`config.mk`:
```
export PLATFORM = ihp-sg13g2
export DESIGN_NAME = ndata_width_downsizer
export DESIGN_NICKNAME = d
export VERILOG_FILES = /design/src/rtl/ndata_width_downsizer.sv
export SDC_FILE = /design/constraint.sdc
export NUM_CORES = 1
export LEC_CHECK = 0
export ABC_AREA = 1
export ABC_CLOCK_PERIOD_IN_PS = 2700
export BUFFER_PORTS_ARGS = -buffer_cell sg13g2_buf_1
export CAP_MARGIN = 20
export CORE_MARGIN = 17
export CORE_UTILIZATION = 50
export CTS_CLUSTER_SIZE = 8
export DETAILED_ROUTE_END_ITERATION = 12
export PLACE_DENSITY = 0.76
export REMOVE_ABC_BUFFERS = 1
export SYNTH_ARGS = -nofsm -noshare
export SYNTH_HDL_FRONTEND = slang
export SYNTH_SLANG_ARGS = --single-unit
```
`constraint.sdc`:
```
create_clock -name clk -period 2.7 [get_ports clk]
set_input_delay 0.81 -clock clk [delete_from_list [all_inputs] [get_ports clk]]
set_output_delay 0.81 -clock clk [all_outputs]
set_load 0.02 [all_outputs]
```
`src/rtl/ndata_width_downsizer.sv`:
```
// Splits each wide input beat into IN_WIDTH/OUT_WIDTH narrow chunks, skipping
// chunks whose keep bits are all zero so the narrow side never idles on empty data.
module ndata_width_downsizer #(
    parameter int ELEM_WIDTH = 8,
    parameter int IN_WIDTH   = 16,
    parameter int OUT_WIDTH  = 8
) (
    input  logic                            clk,
    input  logic                            rst_n,
    input  logic [IN_WIDTH*ELEM_WIDTH-1:0]  in_data,
    input  logic [IN_WIDTH-1:0]             in_keep,
    input  logic                            in_last,
    input  logic                            in_valid,
    output logic                            in_ready,
    output logic [OUT_WIDTH*ELEM_WIDTH-1:0] out_data,
    output logic [OUT_WIDTH-1:0]            out_keep,
    output logic                            out_last,
    output logic                            out_valid,
    input  logic                            out_ready
);
    localparam int RATIO = IN_WIDTH / OUT_WIDTH;
    localparam int IDX_W = (RATIO > 1) ? $clog2(RATIO) : 1;
    localparam int CW    = OUT_WIDTH * ELEM_WIDTH;

    generate
        if ((OUT_WIDTH > IN_WIDTH) || (IN_WIDTH % OUT_WIDTH != 0)) begin : g_bad_ratio
            $error("ndata_width_downsizer: IN_WIDTH must be a multiple of OUT_WIDTH");
        end
    endgenerate

    logic [IN_WIDTH*ELEM_WIDTH-1:0] buf_data;
    logic [IN_WIDTH-1:0]            buf_keep;
    logic                           buf_last;
    logic                           buf_valid;
    logic [IDX_W-1:0]               idx;

    logic [RATIO-1:0] buf_nz;
    logic [RATIO-1:0] in_nz;
    logic             is_final;
    logic [IDX_W-1:0] next_idx;
    logic [IDX_W-1:0] first_idx;
    logic             out_fire;
    logic             in_fire;
    logic             load_beat;

    always_comb begin
        buf_nz = '0;
        in_nz  = '0;
        for (int k = 0; k < RATIO; k++) begin
            buf_nz[k] = |buf_keep[k*OUT_WIDTH +: OUT_WIDTH];
            in_nz[k]  = |in_keep[k*OUT_WIDTH +: OUT_WIDTH];
        end
    end

    // Downward scan: the last hit is the lowest qualifying chunk, so the
    // skip over any run of empty chunks resolves in a single cycle.
    always_comb begin
        is_final  = 1'b1;
        next_idx  = idx;
        first_idx = '0;
        for (int k = RATIO - 1; k >= 0; k--) begin
            if (buf_nz[k] && (k > int'(idx))) begin
                is_final = 1'b0;
                next_idx = IDX_W'(k);
            end
            if (in_nz[k]) begin
                first_idx = IDX_W'(k);
            end
        end
    end

    always_comb begin
        out_data = '0;
        out_keep = '0;
        for (int k = 0; k < RATIO; k++) begin
            if (idx == IDX_W'(k)) begin
                out_data = buf_data[k*CW +: CW];
                out_keep = buf_keep[k*OUT_WIDTH +: OUT_WIDTH];
            end
        end
    end

    // Valid/ready: a transfer happens on a rising edge where valid and ready are
    // both high; valid never depends on ready, and a held beat stays stable.
    assign out_valid = buf_valid;
    assign out_last  = buf_valid & buf_last & is_final;
    assign out_fire  = buf_valid & out_ready;
    assign in_ready  = ~buf_valid | (out_fire & is_final);
    assign in_fire   = in_valid & in_ready;
    // An all-empty beat is dropped unless it closes a frame.
    assign load_beat = in_fire & ((|in_keep) | in_last);

    always_ff @(posedge clk or negedge rst_n) begin
        if (!rst_n) begin
            buf_valid <= 1'b0;
            idx       <= '0;
        end else if (in_fire) begin
            buf_valid <= load_beat;
            idx       <= load_beat ? first_idx : '0;
        end else if (out_fire) begin
            if (is_final) begin
                buf_valid <= 1'b0;
            end else begin
                idx <= next_idx;
            end
        end
    end

    always_ff @(posedge clk) begin
        if (load_beat) begin
            buf_data <= in_data;
            buf_keep <= in_keep;
            buf_last <= in_last;
        end
    end

endmodule

```
### Yosys cells after proc, flatten, opt, wreduce, memory -nomap -nowiden

Cells that the tools add are included.

| storage, ports and cells | value |
|---|---|
| bits in registers | 147 |
| bits of input ports | 149 |
| output and inout bits | 75 |
| logic and storage cells | 37 |

| cells by class | value |
|---|---|
| $lt $le $gt $ge | 1 |
| eq/ne operators | 1 |
| multiplexer cells | 12 |
| bitwise logic cells | 9 |
| reductions and logical operators | 9 |

Operators by type and width:

| cell | number |
|---|---|
| $mux 64 | 1 |
| $reduce_or 8->1 | 3 |
| $reduce_or 16->1 | 1 |
| $mux 1 | 10 |
| $mux 8 | 1 |
| $and 1x1->1 | 6 |
| $reduce_and 2->1 | 2 |
| $reduce_bool 2->1 | 2 |
| $ne 2x2->1 const B | 1 |
| $or 1x1->1 | 2 |
| $gt 1x1->1 const A | 1 |
| $logic_and 1x1->1 | 1 |
| $not 1->1 | 1 |

### Longest topological paths before layout

Gate-level depths: netlist (run 1).

| depth | value |
|---|---|
| depth after elaboration | 9 |
| gate-level depth with buffers | 14 |

### Least setup slack after synthesis (run 1)

OpenSTA, ideal clock, no wires.

| path | value |
|---|---|
| path type | in2out |
| start | input out_ready |
| end | output in_ready |
| arrival | 1.144 ns |
| data required time | 1.890 ns |
| path slack | 0.746 ns |
| stages | 4 |
| cell sequence | nand2_2 nand2_2 buf_8 buf_1 |

| between the ends | value |
|---|---|
| longest elaborated chain between the ends | 3 |

Ends and longest elaborated chain:

| what | RTL line | RTL |
|---|---|---|
| start: declaration | 19 | `input logic out_ready` |
| $and 1x1->1 | 87 | `assign out_fire = buf_valid & out_ready;` |
| $and 1x1->1 | 88 | `assign in_ready = ~buf_valid \| (out_fire & is_final);` |
| $or 1x1->1 | 88 |  |
| end: declaration | 14 | `output logic in_ready,` |

No other way between the ends.

### Final worst setup path (run 1)

| path | value |
|---|---|
| start | register idx |
| end | output out_data[9] |

| between the ends | value |
|---|---|
| longest elaborated chain between the ends | 1 |

Ends and longest elaborated chain:

| what | RTL line | RTL |
|---|---|---|
| start: declaration | 35 | `logic [IDX_W-1:0] idx;` |
| start signal: assignment | 99 | `idx <= load_beat ? first_idx : '0;` |
| start signal: assignment | 104 | `idx <= next_idx;` |
| $mux 64 | 76 | `if (idx == IDX_W'(k)) begin` |
| end: declaration | 15 | `output logic [OUT_WIDTH*ELEM_WIDTH-1:0] out_data,` |

No other way between the ends.

==> qor.txt, run 1 <==
Metal2 wire length = 16200 um
Worst-path cell chain = buf_1 > buf_1 > mux2_1 > buf_1
Via count = 6534
Global-route wire length before repair = 46400 um
Post-DP HPWL = 24100 um
FP Rows = 44
PnR worst setup slack = 412 ps
Power, Total = 10.8 mW
Pwr dens = 584 nW/um^2
Clk Tree Root Cell = buf_8
GRT Total Usage = 9.57%
Tapcells = 0
Tcrit/Tclk final = 84.7%
Metal4 routed WL = 591 um
Routed len/inst = 23.8 um
Hold_buf cts = 0
I/O pins = 224
Die area = 41900 sq um
Clock Path Buffers = 3
Synth Register Bits = 147
Final Max Slew Viols = 0
Slowest-stage cell, CP = buf_1
Hold crit path type = reg -> reg
Initial antenna violation count = 0
Clock skew after layout = 7.13 ps
Die H = 205 um
WP data arrival = 1480 ps
Netlist Area Pre-Place = 14600 sq um
Post-CTS setup buffer count = 0
Final setup vio count = 0
DRT antenna net count = 0
H-tree levels = 5
First DRT Iteration DRCs = 287
Setup crit end kind = output pin
Distinct cell type count after synthesis = 21
Synth Instances = 783
Metal3 wire length = 13000 um
Non-filler cells, final = 1250
Crit Path Max Fanout = 8
Slew HR = 76.9%
Layout Utilization = 65.1%
Sequential area share after synthesis = 49.5%
Drc violations = 0
Initial Util = 51.5%
Largest net degree at the start of global routing = 17
CTS clk-pin slew, worst paths = 20 ps
Overflow after GRT = 0
Kind of critical path = reg -> out
Final #Nets = 1388
Final Instance Area = 18400 sq um
# diodes = 0
Core ar. = 28300 sq um
Gp weighted congestion = 0.542
Area delta synth->final = 26.5%
Max_cap viols = 0
Share of layout cells above drive strength 1 = 22.1%
CTS tree = done
RSZ-0062 raised after global routing = false
CTS sink count = 147
DR vias/cell = 5.23
Critical path's most frequent cell = buf_1
Avg Inst Size Synth = 18.6 sq um
# resized after CTS = 0
WP data required = 1890 ps
Violated checks = max-fanout violations
Pre-antenna DRT Iters = 4
Die width = 205 um
F_max = 437 MHz
Placed Instances = 1188
Largest stage delay, worst path = 290 ps
VDD IR-drop max = 8650 uV
Startpoint types = flop
Worst-skew pair later-pin latency = 370 ps
Actual slew at the worst max-slew pin = 579 ps
Synth Warn # = 1
Place WS = 433 ps
TritonCTS Buffers = 49
Clock period minus worst slack = 2290 ps
Hold Vio Cnt, Final = 0
Fillers = 1444
Pins over their fanout limit = 1
Routed WL = 29800 um
Vias in the first global route = 7077
Fin Setup TNS = 0 ps
Placed inst area = 16800 sq um
Status = finished with violations
Hold_ws = 284 ps
IO buf count = 223
P_leak = 731 nW
synthesized netlist by cell type, drive strengths merged:
cell / count / area (sq um)
nand2: 305 / 2970
dfrbpq: 147 / 7200
nand4: 144 / 1570
buf: 76 / 1260
mux2: 64 / 1160
nor2: 21 / 171
a21oi: 10 / 90.7
inv: 10 / 72.6
nand3: 2 / 18.1
and3: 1 / 12.7
nand3b: 1 / 12.7
nor2b: 1 / 9.07
tiehi: 1 / 7.26
critical path: cells and delay by family, from the launching register on:
family,cells,cell delay [ps]
buf+inv,3,640
flops,1,240
mux,1,240
area by class of cell:
type / count / area, sq um / share of cell area (%)
clock buffers: 49 / 1500 / 8.17
clock inverters: 13 / 70.8 / 0.384
inverters: 10 / 72.6 / 0.394
multi-input cells: 549 / 6010 / 32.7
flip-flops and latches: 147 / 7200 / 39.1
tie cells: 145 / 1050 / 5.72
repair buffers: 337 / 2500 / 13.6
cells in the final DEF, fill, tap and decap left out:
| cell type | count |
|---|---|
| a21oi_1 | 10 |
| buf_16 | 16 |
| nand4_1 | 144 |
| nand3_1 | 2 |
| inv_4 | 1 |
| inv_2 | 7 |
| buf_2 | 2 |
| dfrbpq_1 | 147 |
| nor2b_1 | 1 |
| inv_1 | 15 |
| buf_8 | 35 |
| buf_4 | 2 |
| nand2_2 | 208 |
| and3_1 | 1 |
| buf_1 | 331 |
| nor2_1 | 16 |
| nor2_2 | 5 |
| tiehi | 145 |
| nand3b_1 | 1 |
| nand2_1 | 97 |
| mux2_1 | 64 |
path summary, 6_finish.rpt:
path | startpoint | endpoint | slack (ps) | cells after the start
max | idx$_DFFE_PN0P_ | out_data[9] | 410 | 4
min | buf_data[88]$_DFFE_PP_ | buf_data[88]$_DFFE_PP_ | 280 | 2
max reg2reg | idx$_DFFE_PN0P_ | buf_data[62]$_DFFE_PP_ | 860 | 10
min reg2reg | buf_data[88]$_DFFE_PP_ | buf_data[88]$_DFFE_PP_ | 280 | 2
max in group asynchronous | rst_n | idx$_DFFE_PN0P_ | 2040 | 1
min in group asynchronous | rst_n | out_valid$_DFFE_PN0P_ | 640 | 1
layer usage:
layer | vias up | share of wire [%] | global-route usage (%)
Metal1 | 3592 | - | -
Metal2 | 2868 | 54 | 24.4
Metal3 | 74 | 44 | 15.0
Metal4 | 0 | 2.0 | 0
Metal5 | - | 0 | 0
cells by family (layout without fill, tap and decap cells):
logic type      after synthesis  count (layout)  synth area share, %
other cells                   1             145               0.0499
buf+inv                      86             409                 9.19
compound gates               10              10                0.623
simple gates                475             475                 32.7
flops                       147             147                 49.5
mux                          64              64                 7.98
report_power, final:
group	switching, mW	internal (mW)	total [mW]
registers	0.441	4.45	4.89
clock network	0.768	1.77	2.54
logic	1.93	1.39	3.32
total	3.14	7.61	10.8
registers in the layout, summed over array words and instances (netlist names):
name       count
buf_keep      16
idx            1
buf_data     128
buf_last       1
out_valid      1
No activity file was read; power rests on OpenSTA's default activity.
==> run 2: changes to the inputs <==
Settings changed: ABC_CLOCK_PERIOD_IN_PS 2700 to 2300.
Clock period 2.7 ns to 2.3 ns, I/O delays scaled along.
==> qor.txt, run 2 (synthesis results as in run 1) <==
PnR worst setup slack = 162 ps (was 412 ps)
Crit Path Max Fanout = 8 (unchanged)
Tapcells = 0 (unchanged)
Kind of critical path = reg -> out (unchanged)
Place WS = -106 ps (was 433 ps)
Hold_buf cts = 0 (unchanged)
GRT Total Usage = 9.64% (was 9.57%)
Worst-skew pair later-pin latency = 370 ps (about the same)
Pre-antenna DRT Iters = 4 (unchanged)
Hold_ws = 284 ps (about the same)
First DRT Iteration DRCs = 264 (was 287)
Die width = 205 um (unchanged)
Routed WL = 30200 um (was 29800 um)
Vias in the first global route = 6999 (was 7077)
Global-route wire length before repair = 46600 um (was 46400 um)
IO buf count = 223 (unchanged)
Most common cell after layout, fill and taps aside = buf_1 (unchanged)
I/O pins = 224 (unchanged)
Hold Vio Cnt, Final = 0 (unchanged)
F_max = 468 MHz
Share of layout cells above drive strength 1 = 23.7% (was 22.1%)
FP Rows = 44 (unchanged)
Status = finished with violations (unchanged)
Layout Utilization = 65.9% (was 65.1%)
RSZ-0062 raised after global routing = false (unchanged)
Clock skew after layout = 7.05 ps (was 7.13 ps)
R2R Path Start = idx$_DFFE_PN0P_ (unchanged)
Critical path launch point = idx$_DFFE_PN0P_ (unchanged)
Tcrit/Tclk final = 93.0%
Clk Tree Root Cell = buf_8 (unchanged)
Largest net degree at the start of global routing = 17 (unchanged)
Via count = 6581 (was 6534)
# resized after CTS = 0 (unchanged)
Die area = 41900 sq um (unchanged)
Pins over their fanout limit = 1 (unchanged)
Gp weighted congestion = 0.539 (was 0.542)
DR vias/cell = 5.25 (was 5.23)
H-tree levels = 5 (unchanged)
Final setup vio count = 0 (unchanged)
Largest register by flop count = buf_data (unchanged)
Initial Util = 51.5% (unchanged)
Clock period minus worst slack = 2140 ps
Pwr dens = 686 nW/um^2 (was 584 nW/um^2)
Slew HR = 67.8% (was 76.9%)
Area delta synth->final = 27.9% (was 26.5%)
Routed len/inst = 24.1 um (was 23.8 um)
Biggest regs = buf_data x128, buf_keep x16 (unchanged)
Final Max Slew Viols = 0 (unchanged)
P_leak = 734 nW (was 731 nW)
Final #Nets = 1392 (was 1388)
Most frequent cells in the layout = buf_1, nand2_2, dfrbpq_1 (unchanged)
Die H = 205 um (unchanged)
Post-DP HPWL = 24400 um (was 24100 um)
Core ar. = 28300 sq um (unchanged)
Overflow after GRT = 0 (unchanged)
Hold Startpoint = buf_data[77]$_DFFE_PP_ (was buf_data[88]$_DFFE_PP_)
Max_cap viols = 0 (unchanged)
VDD IR-drop max = 7850 uV (was 8650 uV)
Max FFs per register = 128 (unchanged)
Hold crit path type = reg -> reg (unchanged)
Setup crit end kind = output pin (unchanged)
WP data arrival = 1450 ps (was 1480 ps)
Actual slew at the worst max-slew pin = 807 ps (was 579 ps)
Violated checks = max-fanout violations (unchanged)
Startpoint types = flop (unchanged)
Drc violations = 0 (unchanged)
TritonCTS Buffers = 49 (unchanged)
Post-CTS setup buffer count = 0 (unchanged)
WP data required = 1610 ps (was 1890 ps)
CTS tree = done (unchanged)
Initial antenna violation count = 0 (unchanged)
Clock Path Buffers = 3 (unchanged)
DRT antenna net count = 0 (unchanged)
CTS clk-pin slew, worst paths = 30 ps (was 20 ps)
CTS sink count = 147 (unchanged)
# diodes = 0 (unchanged)
run 2: through the flow:
| stage | TNS [ps] | area (sq um) | power, mW | instances |
|---|---|---|---|---|
| 5_1_grt | 0 | 18600 | 13.4 | 1254 |
| 2_1_floorplan | -858640 | 14300 | 8.82 | 851 |
| 3_5_place_dp | -2470 | 17000 | 9.85 | 1192 |
| 3_3_place_gp | 0 | 17000 | 9.72 | 1191 |
| 4_1_cts | 0 | 18600 | 12.9 | 1254 |
| 6_report | 0 | 18600 | 12.8 | 1254 |
run 2: final cells by class:
class | instances | area (sq um)
clock inverter | 13 | 70.8
clock buffer | 49 | 1500
multi-input combinational | 549 | 6010
fill | 1389 | 9640
timing repair buffer | 341 | 2710
sequential | 147 | 7200
tie | 145 | 1050
inverter | 10 | 72.6
run 2: final timing paths:
| path | slack [ps] | end | depth (start not counted) |
|---|---|---|---|
| max in group asynchronous | 1760 | idx$_DFFE_PN0P_ | 1 |
| hold / removal | 280 | buf_data[77]$_DFFE_PP_ | 2 |
| min in group asynchronous | 520 | out_valid$_DFFE_PN0P_ | 1 |
| hold reg to reg | 280 | buf_data[77]$_DFFE_PP_ | 2 |
| setup / recovery | 160 | out_data[0] | 4 |
| setup reg to reg | 260 | buf_keep[8]$_DFFE_PP_ | 11 |
run 2: layer usage:
metal | GRT usage [%] | vias up | wire (um)
Metal5 | 0 | - | 0
Metal4 | 0.0424 | 0 | 510
Metal3 | 15.0 | 89 | 13100
Metal2 | 24.5 | 2897 | 16600
Metal1 | - | 3595 | -
run 2: report_power, final:
group / total [mW] / switching, mW / internal, mW
registers: 5.74 / 0.518 / 5.22
logic: 4.04 / 2.30 / 1.73
clock network: 3.00 / 0.920 / 2.08
total: 12.8 / 3.74 / 9.04
run 2: critical path, stage by stage (launching register included):
cell	delay, ps
dfrbpq_1	230
buf_1	220
buf_1	270
mux2_1	230
buf_1	130
==> run 3: changes to the inputs <==
Settings changed: ABC_CLOCK_PERIOD_IN_PS 2300 to 2000, PLACE_DENSITY 0.76 to default, PLACE_DENSITY_LB_ADDON from default to 0.25, SLEW_MARGIN from default to 10.
Clock period 2.3 ns to 2 ns, I/O delays scaled along.
==> qor.txt, run 3 (synthesis results as in run 1) <==
Final #Nets = 1399 (was 1392)
Die H = 205 um (unchanged)
Final Max Slew Viols = 0 (unchanged)
P_leak = 724 nW (was 734 nW)
Pwr dens = 788 nW/um^2 (was 686 nW/um^2)
Share of layout cells above drive strength 1 = 23.8% (was 23.7%)
First DRT Iteration DRCs = 225 (was 264)
Max FFs per register = 128 (unchanged)
Setup crit end kind = output pin (unchanged)
CTS sink count = 147 (unchanged)
Most common cell after layout, fill and taps aside = buf_1 (unchanged)
Hold_ws = 283 ps (was 284 ps)
Biggest regs = buf_data x128, buf_keep x16 (unchanged)
Via count = 6455 (was 6581)
DRT antenna net count = 0 (unchanged)
Final setup vio count = 0 (unchanged)
Global-route wire length before repair = 45100 um (was 46600 um)
Largest net degree at the start of global routing = 17 (unchanged)
Initial Util = 51.5% (unchanged)
Power Internal = 10.4 mW (was 9.04 mW)
Die width = 205 um (unchanged)
Kind of critical path = reg -> out (unchanged)
WP data arrival = 1280 ps (was 1450 ps)
Pins over their fanout limit = 1 (unchanged)
H-tree levels = 5 (unchanged)
F_max = 532 MHz
VDD IR-drop max = 17500 uV (was 7850 uV)
Initial antenna violation count = 0 (unchanged)
Clock skew after layout = 3.51 ps (was 7.05 ps)
CTS clk-pin slew, worst paths = 30 ps (about the same)
I/O pins = 224 (unchanged)
Hold_buf cts = 0 (unchanged)
Actual slew at the worst max-slew pin = 271 ps (was 807 ps)
Startpoint types = flop (unchanged)
Pre-antenna DRT Iters = 4 (unchanged)
Switch Pwr = 4.29 mW (was 3.74 mW)
Clock Path Buffers = 3 (unchanged)
Routed WL = 29600 um (was 30200 um)
Vias in the first global route = 6872 (was 6999)
DR vias/cell = 5.12 (was 5.25)
Comb pwr share = 31.6% (about the same)
IO buf count = 223 (unchanged)
Routed len/inst = 23.5 um (was 24.1 um)
Net Sw Frac = 29.2% (was 29.3%)
Gp weighted congestion = 0.562 (was 0.539)
Drc violations = 0 (unchanged)
Hold Vio Cnt, Final = 0 (unchanged)
Area delta synth->final = 28.0% (was 27.9%)
Crit Path Max Fanout = 8 (unchanged)
Overflow after GRT = 0 (unchanged)
Clk Tree Root Cell = buf_8 (unchanged)
Status = finished with violations (unchanged)
Tcrit/Tclk final = 94.1%
Slew HR = 89.2% (was 67.8%)
Largest register by flop count = buf_data (unchanged)
# diodes = 0 (unchanged)
Clock Power Share = 23.5% (about the same)
Max_cap viols = 0 (unchanged)
WP data required = 1400 ps (was 1610 ps)
Violated checks = max-fanout violations (unchanged)
Power, Total = 14.7 mW (was 12.8 mW)
Post-DP HPWL = 23900 um (was 24400 um)
Most frequent cells in the layout = buf_1, nand2_2, dfrbpq_1 (unchanged)
CTS tree = done (unchanged)
FP Rows = 44 (unchanged)
Clock period minus worst slack = 1880 ps
GRT Total Usage = 9.35% (was 9.64%)
Register share of total power = 44.9% (about the same)
Worst-skew pair later-pin latency = 370 ps (about the same)
RSZ-0062 raised after global routing = false (unchanged)
Hold crit path type = reg -> reg (unchanged)
Core ar. = 28300 sq um (unchanged)
Tapcells = 0 (unchanged)
Die area = 41900 sq um (unchanged)
TritonCTS Buffers = 49 (unchanged)
-- run 3: layer usage --
layer	wire [um]	vias up	track usage [%]
Metal5	0	-	0
Metal4	200	0	0
Metal3	12900	51	14.8
Metal2	16600	2804	23.6
Metal1	-	3600	-
-- run 3: metrics by stage --
step                TNS (ps)  setup slack (ps)  instances  cell area [sq um]  util, %
floorplan            -904790             -6090        851              14300        -
CTS                        0              11.1       1257              18600     65.8
global route               0              18.7       1261              18600     65.9
finish                     0               119       1261              18600     65.9
detailed placement         0               126       1195              17000     60.2
global placement           0               174       1194              17000     60.2
-- run 3: power groups by stage --
stage | Combinational [mW] | Sequential (mW) | Clock (mW)
2_1_floorplan | 3.47 | 6.60 | 0
4_1_cts | 4.69 | 6.62 | 3.48
5_1_grt | 5.08 | 6.70 | 3.62
3_5_place_dp | 4.66 | 6.64 | 0
3_3_place_gp | 4.59 | 6.60 | 0
6_report | 4.65 | 6.60 | 3.45
-- run 3: final cells by class --
cell class,instances,area [sq um]
Tie cell,145,1050
Fill cell,1421,9630
Multi-Input combinational cell,549,6010
Clock buffer,49,1500
Inverter,10,72.6
Timing Repair Buffer,348,2720
Clock inverter,13,70.8
Sequential cell,147,7200
-- run 3: path summary, 6_finish.rpt --
path                                              from  depth (start not counted)                       to  slack (ps)
max in group asynchronous                        rst_n                          1    out_valid$_DFFE_PN0P_        1530
worst max-delay path                   idx$_DFFE_PN0P_                          4             out_data[46]         120
worst max register to register  buf_keep[13]$_DFFE_PP_                         12  buf_data[125]$_DFFE_PP_         500
worst min-delay path                buf_last$_DFFE_PP_                          2       buf_last$_DFFE_PP_         280
worst min register to register      buf_last$_DFFE_PP_                          2       buf_last$_DFFE_PP_         280
min in group asynchronous                        rst_n                          1          idx$_DFFE_PN0P_         450
-- run 3: timing repair --
action                     4_1_cts  5_1_grt
setup endpoints to repair       17        5
gates resized for setup          3        0
setup buffers                    0        4
-- run 3: critical path, cell delays in order (launching register included) --
cell      delay, ps
dfrbpq_2        210
buf_2           110
buf_1           250
mux2_1          220
buf_1           120
